## src/rtl/uart_tx_arbiter.sv

```systemverilog
// uart_tx_arbiter
//   Shares one byte-wide UART transmitter among N_REQ requesters, packet by
//   packet. Grants are round-robin and only change at packet boundaries; each
//   byte is held on o_tx_data with o_tx_write high until the transmitter
//   shows busy, then the arbiter waits for busy to fall before the next byte.
//
// Parameters
//   N_REQ    number of requesters (2..8)
//   TIMEOUT  WRITE cycles allowed without i_tx_busy (watchdog build only)
//
// Ports
//   i_clk, i_reset             clock, async active-high reset
//   i_req_valid/_data/_last    per-requester byte stream (byte k at [8k+7:8k])
//   o_req_ready                one-hot, only in LOAD, equals the grant
//   o_grant                    one-hot owner, zero when unowned
//   o_tx_write, o_tx_data      write request / held byte to the transmitter
//   i_tx_busy                  transmitter busy (acceptance through stop bit)
//   o_timeout                  one-cycle watchdog pulse
//
// Build option
//   UART_ARB_TIMEOUT_EN  enables the write watchdog; without it WRITE waits
//                        forever and o_timeout is tied low.
module uart_tx_arbiter #(
  parameter int N_REQ   = 4,
  parameter int TIMEOUT = 1024
) (
  input  logic               i_clk,
  input  logic               i_reset,
  input  logic [N_REQ-1:0]   i_req_valid,
  input  logic [8*N_REQ-1:0] i_req_data,
  input  logic [N_REQ-1:0]   i_req_last,
  output logic [N_REQ-1:0]   o_req_ready,
  output logic [N_REQ-1:0]   o_grant,
  output logic               o_tx_write,
  output logic [7:0]         o_tx_data,
  input  logic               i_tx_busy,
  output logic               o_timeout
);

  localparam int IW = (N_REQ > 1) ? $clog2(N_REQ) : 1;

  if (N_REQ < 2 || N_REQ > 8 || TIMEOUT < 1) begin : g_bad_cfg
    $error("uart_tx_arbiter: N_REQ must be 2..8 and TIMEOUT >= 1");
  end

  typedef enum logic [1:0] {IDLE, LOAD, WRITE, DRAIN} state_t;

  state_t             state, state_nxt;
  logic [N_REQ-1:0]   grant_nxt;
  logic [IW-1:0]      last_grant, last_grant_nxt;
  logic               last_q;
  logic               load_en;

  logic [N_REQ-1:0][7:0] req_data;
  assign req_data = i_req_data;

  // ---------------------------------------------------------------------------
  // Granted requester's byte (grant is one-hot, so OR-ing is a clean mux)
  // ---------------------------------------------------------------------------
  logic       gnt_valid, gnt_last;
  logic [7:0] gnt_data;

  always_comb begin
    gnt_data = '0;
    gnt_last = 1'b0;
    for (int k = 0; k < N_REQ; k++) begin
      if (o_grant[k]) begin
        gnt_data = gnt_data | req_data[k];
        gnt_last = gnt_last | i_req_last[k];
      end
    end
  end

  assign gnt_valid = |(i_req_valid & o_grant);

  // ---------------------------------------------------------------------------
  // Round-robin pick: first valid requester after last_grant, wrapping
  // ---------------------------------------------------------------------------
  logic          win_found;
  logic [IW-1:0] win_idx;
  logic [IW-1:0] cand;
  int            idx;

  always_comb begin
    win_found = 1'b0;
    win_idx   = last_grant;
    cand      = '0;
    idx       = 0;
    for (int off = 1; off <= N_REQ; off++) begin
      idx = int'(last_grant) + off;
      if (idx >= N_REQ) idx = idx - N_REQ;
      cand = IW'(idx);
      if (!win_found && i_req_valid[cand]) begin
        win_found = 1'b1;
        win_idx   = cand;
      end
    end
  end

  // ---------------------------------------------------------------------------
  // Write watchdog
  // ---------------------------------------------------------------------------
  logic tmo_fire;

`ifdef UART_ARB_TIMEOUT_EN
  localparam int TW = $clog2(TIMEOUT + 1);
  logic [TW-1:0] tmo_cnt;

  // Fires in the TIMEOUT-th consecutive WRITE cycle that still has no busy.
  assign tmo_fire = (state == WRITE) && !i_tx_busy && (tmo_cnt == TW'(TIMEOUT - 1));

  always_ff @(posedge i_clk or posedge i_reset) begin
    if (i_reset)                           tmo_cnt <= '0;
    else if (state == WRITE && !i_tx_busy) tmo_cnt <= tmo_cnt + TW'(1);
    else                                   tmo_cnt <= '0;
  end
`else
  assign tmo_fire = 1'b0;
`endif

  assign o_timeout = tmo_fire;

  // ---------------------------------------------------------------------------
  // FSM
  // ---------------------------------------------------------------------------
  always_comb begin
    state_nxt      = state;
    grant_nxt      = o_grant;
    last_grant_nxt = last_grant;
    load_en        = 1'b0;
    case (state)
      IDLE: begin
        if (!i_tx_busy && win_found) begin
          grant_nxt      = N_REQ'(1) << win_idx;
          last_grant_nxt = win_idx;
          state_nxt      = LOAD;
        end
      end
      LOAD: begin
        // A stalled owner keeps the grant; there is no preemption.
        if (gnt_valid) begin
          load_en   = 1'b1;
          state_nxt = WRITE;
        end
      end
      WRITE: begin
        // Hold write until busy is seen: the transmitter may only sample it
        // on a baud tick.
        if (i_tx_busy) begin
          state_nxt = DRAIN;
        end else if (tmo_fire) begin
          grant_nxt = '0;
          state_nxt = IDLE;
        end
      end
      DRAIN: begin
        if (!i_tx_busy) begin
          if (last_q) begin
            grant_nxt = '0;
            state_nxt = IDLE;
          end else begin
            state_nxt = LOAD;
          end
        end
      end
      default: begin
        grant_nxt = '0;
        state_nxt = IDLE;
      end
    endcase
  end

  always_ff @(posedge i_clk or posedge i_reset) begin
    if (i_reset) begin
      state      <= IDLE;
      o_grant    <= '0;
      last_grant <= IW'(N_REQ - 1);
      o_tx_data  <= '0;
      last_q     <= 1'b0;
    end else begin
      state      <= state_nxt;
      o_grant    <= grant_nxt;
      last_grant <= last_grant_nxt;
      if (load_en) begin
        o_tx_data <= gnt_data;
        last_q    <= gnt_last;
      end
    end
  end

  // Decoded from state so both drop the instant reset is applied.
  assign o_req_ready = (state == LOAD) ? o_grant : '0;
  assign o_tx_write  = (state == WRITE);

endmodule

```

## config.mk

```make
export PLATFORM = ihp-sg13g2
export DESIGN_NAME = uart_tx_arbiter
export DESIGN_NICKNAME = d
export VERILOG_FILES = /design/src/rtl/uart_tx_arbiter.sv
export SDC_FILE = /design/constraint.sdc
export NUM_CORES = 1
export LEC_CHECK = 0
export BUFFER_PORTS_ARGS = -buffer_cell sg13g2_buf_2
export CORE_ASPECT_RATIO = 0.9
export CORE_MARGIN = 20
export CORE_UTILIZATION = 42
export DETAILED_ROUTE_END_ITERATION = 8
export PLACE_DENSITY_LB_ADDON = 0.3
export SYNTH_ARGS = -nofsm -noshare
export SYNTH_HDL_FRONTEND = slang
export SYNTH_SLANG_ARGS = --single-unit
export TNS_END_PERCENT = 10
```

## constraint.sdc

```tcl
create_clock -name i_clk -period 1.7 [get_ports i_clk]
set_input_delay 0.085 -clock i_clk [delete_from_list [all_inputs] [get_ports i_clk]]
set_output_delay 0.085 -clock i_clk [all_outputs]
set_load 0.02 [all_outputs]
```

-- Word-level counts from Yosys, hierarchy flattened
Index checks and enable logic that the tools add are counted.
- output and inout port bits: 18
- input bits: 43
- register bits after elaboration: 17
- reduce and logical (&&, ||, !) cells: 14
- bitwise gates (word level): 7
- add/sub/neg operators: 8
- magnitude comparators: 8
- equality and inequality tests: 8
- multiplexer cells: 41
- shifts and indexed selects: 1
- operators with widths (operator ; number):
    $mux 8 ; 4
    $mux 2 ; 12
    $or 8x8->8 ; 3
    $mux 4 ; 4
    $mux 1 ; 15
    $lt 2x3->1 const B ; 4
    $ge 3x3->1 const B ; 3
    $bmux 1 s2 ; 4
    $ne 2x2->1 const B ; 4
    $pmux 2 s4 ; 1
    $pmux 4 s2 ; 1
    $reduce_and 4->1 ; 2
    $sub 2x1->2 const B ; 4
    $add 2x2->3 const B ; 2
    $add 2x3->4 const B ; 1
    $and 4x4->4 ; 1
    $eq 2x2->1 const B ; 2
    $ge 4x3->1 const B ; 1
    $logic_and 1x1->1 ; 4
    $logic_not 1->1 ; 4
    $reduce_or 4->1 ; 1
    $shl 1x2->4 const A ; 1
    $add 2x1->3 const B ; 1
    $or 1x1->1 ; 3
    5 further kinds ; 5

-- Depth between registers and ports, before layout
Gate-level depths: netlist of the first run.
- depth in word-level cells: 18
- gate-level depth with buffers: 5
- gate-level depth less buffers: 4

-- Worst setup path before layout of the first run
Ideal clock, no wire load.
- path type: register to register
- start point: register state[0]
- end point: register o_tx_data[0]
- data required time: 1.578 ns
- cell stages (with the launch flop): 5
- setup slack: 0.818 ns
- data arrival time: 0.760 ns
- cell sequence: dfrbpq_1 -> nor2b_1 -> and2_1 -> buf_8 -> mux2_1
- word-level cells in the longest chain between the ends: 2
- RTL lines (what ; line ; text):
    start, declared ; 48 ; state_t state, state_nxt;
    start signal, assigned ; 181 ; state <= state_nxt;
    $eq 2x1->1 ; 131 ; case (state)
    $mux 1 ; 131 ;
    end signal, assigned ; 185 ; o_tx_data <= gnt_data;
    end, declared ; 35 ; output logic [7:0] o_tx_data,
No other way between the ends.
A chain may end at the register's enable or synchronous reset.

-- Worst setup path in the final report of the first run
- start point: register state[0]
- end point: register last_q
- word-level cells in the longest chain between the ends: 2
- RTL lines (what ; line ; text):
    $eq 2x1->1 ; 131 ;
    $mux 1 ; 131 ;
    end signal, assigned ; 186 ; last_q <= gnt_last;
    end, declared ; 51 ; logic last_q;
No other way between the ends.

==> results.yml, run 1 <==
grt:
  grt_usage: 0.0697
  grt_pass1_vias: 1168
  gr-total-overflow: 0
  antenna_found_initial: 0
  grt_max_degree: 9
  grt_pass1_wl_um: 8470
final_layout:
  nNetsFinal: 224
  drive_gt1_frac: 0.357
  n_fill_cell: 218
  finalNonFillerCells: 182
  multi_input_area_um2: 914
  area_growth_pct: 32.5
  final-seq-area_um2: 833
  antenna_cells: 0
critical_path:
  critical_path_class: "reg -> reg"
  critPathLaunchType: "flip-flop"
  crit_family: "simple AND/OR/NAND/NOR gates"
  cp_slowest_stage_delay_ps: 260
  crit_path_end_kind: "flip-flop"
  crit_slowest_cell: "dfrbpq_1"
  cp_max_fo: 8
  cp.required_ps: 1760
  path_buf_inv: 1
  crit_chain: "nor2b_1 -> and2_1 -> buf_1 -> mux2_1"
  arrival_ps: 1300
clock_tree:
  cts_max_level: 2
  numClockSinks: 17
  cts_buffer_depth: 2
  holdBufCountCts: 0
  root_buffer: "buf_4"
  cts_setup_buffers: 0
  clk_pin_slew_worst_paths_ps: 40
  clk_latency_ps: 190
  cts_tree: "done"
  numCtsBuffers: 5
  cts-resized-gates: 0
sta:
  fin_setup_tns_ps: 0
  slew_headroom: 0.904
  finalHoldViolations: 0
  setup_viol: 0
  worst_slew_pin_slew_ps: 240
  fin_ws_ps: 458
  clock_skew_ps: 7.41
  fin_crit_sh: 0.730
  min_period_ps: 1240
  rsz0062_at_grt: "no"
  fmax_mhz: 805
  slew_viol_final: 0
  drv_fanout: 0
detailed_routing:
  routed_wl_um: 5600
  drtIter0Drc: 70
  first_pass_iters: 4
  post_drt_wl_per_cell_um: 30.8
  viasPerCell: 5.97
  drcViolationCount: 0
  vias: 1087
  ant_nets: 0
floorplan:
  num_io_pins: 61
  start_util: 0.468
  die_h_um: 103
  tap_cells: 0
  core.rowCount: 15
  dieArea_mm2: 0.0113
  core_area_mm2: 0.00395
  die_w_um: 110
placed_design:
  place_ws_ps: 485
  portBuffers: 59
  hpwl_um: 4630
  dpl.cell_count: 174
  place_congestion: 0.550
synth:
  muxShareOfSynthArea: 0.0885
  synth_xor_area_frac: 0
  synth_cells: 115
  synth_cell_types: 24
  synth_comb_area_leader: "simple AND/OR/NAND/NOR gates"
  avgSynthCellArea_um2: 16.0
  synth_warnings: 1
  synthSimpleGateAreaFrac: 0.221
  ys_ff_latch: 17
  netlist_area_mm2: 0.00185
  synth-seq-area-share: 0.452
  synth_ff_type: "dfrbpq_1"
  syn_nets: 158
  synth_compound_area_frac: 0.186
min_path:
  worstHoldPathType: "in -> reg"
power:
  p_per_area_mw_per_mm2: 776
  ir_drop_uv: 8020
  power.total_mw: 1.90
  power_leakage_nw: 108
run:
  maxCapViolations: 0
outcome:
  status: "finished clean"
worst paths after layout:
path,from,to,slack (ps),depth (start not counted)
worst max-delay path,state[0],last_q,460,4
worst min-delay path,i_tx_busy,state[0],130,3
worst max register to register,state[0],last_q,460,4
worst min register to register,o_tx_data[5],o_tx_data[5],320,1
max in group asynchronous,i_reset,o_tx_data[3],1160,3
min in group asynchronous,i_reset,state[0],230,2
synth_stat cells, drive strengths merged (2+ instances only):
| cell type | count | area share |
|---|---|---|
| and2 | 6 | 0.030 |
| nand3 | 5 | 0.025 |
| mux2 | 9 | 0.089 |
| inv | 3 | 0.0089 |
| nand2b | 2 | 0.0098 |
| nor2b | 3 | 0.015 |
| or2 | 2 | 0.0098 |
| a21o | 2 | 0.014 |
| or3 | 2 | 0.014 |
| buf | 7 | 0.040 |
| dfrbpq | 17 | 0.45 |
| a22oi | 20 | 0.12 |
| nor3 | 4 | 0.020 |
| nor4 | 2 | 0.018 |
| o21ai | 7 | 0.034 |
| a21oi | 4 | 0.020 |
| nand2 | 16 | 0.063 |
per-layer routing:
metal / share of wire / routed length (um) / global-route usage / vias up
Metal2: 0.55 / 3090 / 0.184 / 495
Metal1: - / - / - / 566
Metal3: 0.42 / 2360 / 0.104 / 26
Metal4: 0.027 / 151 / 0.00253 / 0
Metal5: 0 / 0 / 0 / -
where the power goes:
group,internal (mW),total [mW],switching [mW]
logic,0.349,0.783,0.434
clock network,0.113,0.211,0.0974
registers,0.794,0.905,0.111
flip-flops by register name, summed over array words and instances (netlist names):
signal	count
last_grant	2
o_tx_data	8
state	2
o_grant	4
last_q	1
worst reg2reg max path: stages, from the launching register on:
cell	delay, ps
dfrbpq_1	260
nor2b_1	230
and2_1	200
buf_1	220
mux2_1	210
kinds of logic (layout without fill, tap and decap cells):
group	Yosys count	after routing
other	1	1
AO/OA/AOI/OAI	33	33
buffers and inverters	10	77
AND/OR/NAND/NOR	45	45
multiplexers	9	9
flip-flops	17	17
layout make-up:
type / instances / share of cell area
Inverter: 3 / 0.00668
Sequential cell: 17 / 0.341
Clock inverter: 3 / 0.00668
Timing Repair Buffer: 66 / 0.240
Clock buffer: 5 / 0.0297
Multi-Input combinational cell: 87 / 0.374
Tie cell: 1 / 0.00297
placed cells by master, fill, tap and decap left out, types with 3 or more instances in the layout:
master    count
a22oi_1      20
o21ai_1       7
nor3_1        4
dfrbpq_1     17
buf_1         7
nand3_1       5
nand2_1      16
nor2b_1       3
buf_2        59
inv_1         6
and2_1        6
buf_4         5
a21oi_1       4
mux2_1        9
per-stage QoR:
stage	instance area, um2	hold slack [ps]	utilization
3_5_place_dp	2360	310	0.597
4_1_cts	2450	121	0.620
2_1_floorplan	1850	207	-
6_report	2450	131	0.620
3_3_place_gp	2360	309	0.597
5_1_grt	2450	123	0.620
Power figures use the tool's default switching activity.
==> inputs of run 2 (changes only) <==
- clock period: 1.7 -> 1.3 ns (I/O delays scaled with it)
==> run 2 against run 1 <==
  * Global-route usage down 0.34 points
  * First-iteration DRC count up 1.4%
  * Largest power group unchanged
  * Sequential share of layout area about the same
  * Highest routed layer is now Metal5
  * Non-clock buffer count unchanged
  * Design area about the same
  * Die area unchanged
  * Sequential power up 30%
  * Routed wire length down 5.0%
  * Worst setup slack worse by 300 ps
==> results.yml, run 2 (synthesized netlist as in run 1, its figures left out) <==
outcome:
  status: "finished clean"
power:
  power_leakage_nw: 106
  power_frac_comb: 0.408
  intPower_mw: 1.65
  p_sw_mw: 0.816
  seqPwrFrac: 0.480
  p_per_area_mw_per_mm2: 1010
  swShare: 0.332
  p_clk_frac: 0.111
  ir_drop_uv: 8980
detailed_routing:
  viasPerCell: 6.08
  post_drt_wl_per_cell_um: 29.2
  first_pass_iters: 4
  drtIter0Drc: 71
  drcViolationCount: 0
  ant_nets: 0
  routed_wl_um: 5320
  vias: 1107
clock_tree:
  clk_pin_slew_worst_paths_ps: 40
  cts_max_level: 2
  cts_buffer_depth: 2
  clk_latency_ps: 190
  cts_tree: "done"
  numCtsBuffers: 5
  cts-resized-gates: 0
  numClockSinks: 17
  cts_setup_buffers: 0
  holdBufCountCts: 0
  root_buffer: "buf_4"
sta:
  min_period_ps: 1140
  worst_slew_pin_slew_ps: 242
  clock_skew_ps: 6.78
  setup_viol: 0
  slew_viol_final: 0
  rsz0062_at_grt: "no"
  slew_headroom: 0.903
  fin_setup_tns_ps: 0
  fmax_mhz: 874
  drv_fanout: 0
  fin_crit_sh: 0.880
  finalHoldViolations: 0
  fin_ws_ps: 156
final_layout:
  nNetsFinal: 224
  design_area_mm2: 0.00245
  multi_input_area_um2: 914
  final_cell_mix: "buf_2 (60), a22oi_1 (20), dfrbpq_1 (17)"
  mostFrequentLayoutCell: "buf_2"
  reg_top3: "o_tx_data x8, o_grant x4"
  regMostFlops: "o_tx_data"
  post-route-util: 0.620
  largest_reg_flops: 8
  antenna_cells: 0
  drive_gt1_frac: 0.363
  n_fill_cell: 227
  final-seq-area_um2: 833
  area_growth_pct: 32.6
critical_path:
  critPathLaunchType: "flip-flop"
  cp_max_fo: 8
  crit_path_end_kind: "flip-flop"
  critical_path_class: "reg -> reg"
  cp.required_ps: 1370
  arrival_ps: 1210
floorplan:
  core_area_mm2: 0.00395
  die_h_um: 103
  tap_cells: 0
  num_io_pins: 61
  dieArea_mm2: 0.0113
  start_util: 0.468
  die_w_um: 110
  core.rowCount: 15
grt:
  antenna_found_initial: 0
  grt_pass1_wl_um: 8000
  use_metal3: 0.103
  use_metal2: 0.170
  grt_max_degree: 9
  grt_usage: 0.0663
  use_metal4: 0.000844
  grt_most_used_layer: "Metal2"
  gr-total-overflow: 0
  grt_pass1_vias: 1114
placed_design:
  place_congestion: 0.563
  postPlaceCellArea_mm2: 0.00236
  portBuffers: 59
  hpwl_um: 4420
  place_ws_ps: 173
run:
  maxCapViolations: 0
min_path:
  worstHoldPathType: "in -> async"
run 2: power by group through the flow:
stage,clock (mW),sequential (mW),combinational (mW)
after floorplan,0,1.23,0.620
after global placement,0,1.17,0.975
after detailed placement,0,1.19,1.01
after CTS,0.281,1.18,1.01
after global routing,0.306,1.21,1.10
final,0.273,1.18,1.01
run 2: layout make-up:
type / instances / share of cell area
clock buffers: 5 / 0.0297
tie cells: 1 / 0.00297
multi-input cells: 87 / 0.374
inverters: 3 / 0.00667
flip-flops and latches: 17 / 0.340
clock inverters: 3 / 0.00667
repair buffers: 66 / 0.240
run 2: metrics by stage:
step | power [mW] | instances | hold WS (ps)
2_1_floorplan | 1.85 | 115 | 187
3_3_place_gp | 2.15 | 174 | 284
3_5_place_dp | 2.20 | 174 | 299
4_1_cts | 2.47 | 182 | 98.4
5_1_grt | 2.62 | 182 | 101
6_report | 2.46 | 182 | 109
run 2: worst max-delay path: stages, from the launching register on:
cell	delay [ps]
dfrbpq_1	250
nor2b_1	220
and2_1	240
buf_2	160
mux2_1	170
run 2: final timing paths:
path,from,cells after the start,to,slack [ps]
worst max-delay path,state[0],4,last_q,160
worst min register to register,last_grant[0],2,last_grant[0],320
worst min-delay path,i_reset,2,last_q,110
max in group asynchronous,i_reset,3,o_grant[0],880
worst max register to register,state[0],4,last_q,160
min in group i_clk,i_tx_busy,3,state[0],110
run 2: routing by layer:
metal   up-vias  wire length, um
Metal1      567                -
Metal2      497             2780
Metal3       39             2300
Metal4        4              213
Metal5        -               20
==> inputs of run 3 (changes only) <==
- BUFFER_PORTS_ARGS: -buffer_cell sg13g2_buf_2 -> not set
- DONT_BUFFER_PORTS: not set -> 1
- SLEW_MARGIN: not set -> 20
==> run 3 against run 2 <==
  * Via count decreased by 17%
  * Combinational power shrank 21%
  * Design area fell by 20%
==> results.yml, run 3 (synthesized netlist as in run 1, its figures left out) <==
detailed_routing:
  wl_metal4_um: 115
  first_pass_iters: 4
  vias: 916
  viasPerCell: 7.10
  post_drt_wl_per_cell_um: 35.9
  routed_wl_um: 4630
  drtIter0Drc: 52
  drcViolationCount: 0
  ant_nets: 0
  wl_metal3_um: 2130
  wl_metal2_um: 2390
power:
  power_frac_comb: 0.348
  swShare: 0.332
  p_per_area_mw_per_mm2: 1170
  ir_drop_uv: 6820
  seqPwrFrac: 0.532
  p_sw_mw: 0.763
  power_leakage_nw: 133
  intPower_mw: 1.53
  p_clk_frac: 0.120
floorplan:
  core_area_mm2: 0.00395
  die_w_um: 110
  num_io_pins: 61
  dieArea_mm2: 0.0113
  core.rowCount: 15
  start_util: 0.468
  tap_cells: 0
  die_h_um: 103
min_path:
  hold_depth: 3
  worstHoldPathType: "in -> reg"
final_layout:
  reg_top3: "o_tx_data x8, o_grant x4"
  antenna_cells: 0
  final_cell_mix: "a22oi_1 (20), dfrbpq_1 (17), nand2_1 (16)"
  regMostFlops: "o_tx_data"
  mostFrequentLayoutCell: "a22oi_1"
  largest_reg_flops: 8
  nNetsFinal: 171
  drive_gt1_frac: 0.0543
  area_growth_pct: 6.49
clock_tree:
  numCtsBuffers: 5
  cts_setup_buffers: 0
  root_buffer: "buf_4"
  numClockSinks: 17
  clk_pin_slew_worst_paths_ps: 40
  cts_max_level: 2
  clk_latency_ps: 180
  cts_buffer_depth: 2
  cts-resized-gates: 0
  cts_tree: "done"
sta:
  worst_slew_pin_slew_ps: 218
  fin_ws_ps: 169
  clock_skew_ps: 2.99
  rsz0062_at_grt: "no"
  fmax_mhz: 884
  min_period_ps: 1130
  drv_fanout: 0
  slew_viol_final: 0
  fin_crit_sh: 0.870
  finalHoldViolations: 0
  slew_headroom: 0.913
  fin_setup_tns_ps: 0
  setup_viol: 0
placed_design:
  place_congestion: 0.588
  hpwl_um: 3810
  portBuffers: 0
  place_ws_ps: 183
run:
  maxCapViolations: 0
grt:
  grt_max_degree: 9
  gr-total-overflow: 0
  grt_usage: 0.0565
  grt_pass1_vias: 951
  antenna_found_initial: 0
  grt_pass1_wl_um: 6800
critical_path:
  rr_worst_depth: 4
  critical_path_class: "reg -> reg"
  crit_path_end_kind: "flip-flop"
  critPathLaunchType: "flip-flop"
  cp.required_ps: 1370
  arrival_ps: 1200
  cp_max_fo: 8
outcome:
  status: "finished clean"
==> run 3: cell count changes in the layout (fill, tap and decap cells not counted), sizes merged <==
cell	previous run	this run
dlygate4sd3	0	1
buf	71	17
==> run 3: layer usage <==
metal,global-route usage,vias up,share of wire
Metal2,0.139,437,0.52
Metal3,0.0925,20,0.46
Metal5,0,-,0
Metal1,-,459,-
Metal4,0,0,0.025
==> run 3: per-stage QoR <==
stage	power, mW	area (um2)	hold slack, ps	utilization	cells
after detailed placement	2.03	1860	201	0.471	120
after global routing	2.43	1970	46.0	0.498	129
final	2.30	1970	44.5	0.498	129
after CTS	2.31	1950	1.72	0.494	128
after floorplan	1.85	1850	187	-	115
after global placement	2.01	1860	198	0.471	120
==> run 3: final timing paths <==
| kind | endpoint | slack (ps) | startpoint |
|---|---|---|---|
| setup / recovery | o_tx_data[3] | 170 | state[0] |
| hold / removal | last_grant[1] | 40 | i_tx_busy |
| setup reg to reg | o_tx_data[3] | 170 | state[0] |
| hold reg to reg | last_grant[0] | 330 | last_grant[0] |
| max in group asynchronous | o_tx_data[0] | 980 | i_reset |
| min in group asynchronous | last_q | 110 | i_reset |
==> run 3: layout make-up <==
class	instances	area [um2]
fillers	232	1980
repair buffers	13	105
clock inverters	3	16.3
clock buffers	5	72.6
multi-input cells	87	914
tie cells	1	7.26
inverters	3	16.3
flip-flops and latches	17	833
==> run 3: repair_timing <==
action	in CTS	in global routing
hold buffers	0	1
hold endpoints to repair	0	1
setup endpoints to repair	0	0
==> run 3: worst max-delay path, stage by stage (launching register included) <==
cell      delay, ps
dfrbpq_1        260
nor2b_1         210
and2_1          190
buf_2           170
mux2_1          190
==> run 3: power by group through the flow <==
stage | logic [mW] | registers, mW | clock network (mW)
floorplan | 0.620 | 1.23 | 0
global placement | 0.774 | 1.23 | 0
detailed placement | 0.791 | 1.24 | 0
CTS | 0.796 | 1.23 | 0.284
global route | 0.879 | 1.25 | 0.307
finish | 0.799 | 1.22 | 0.277
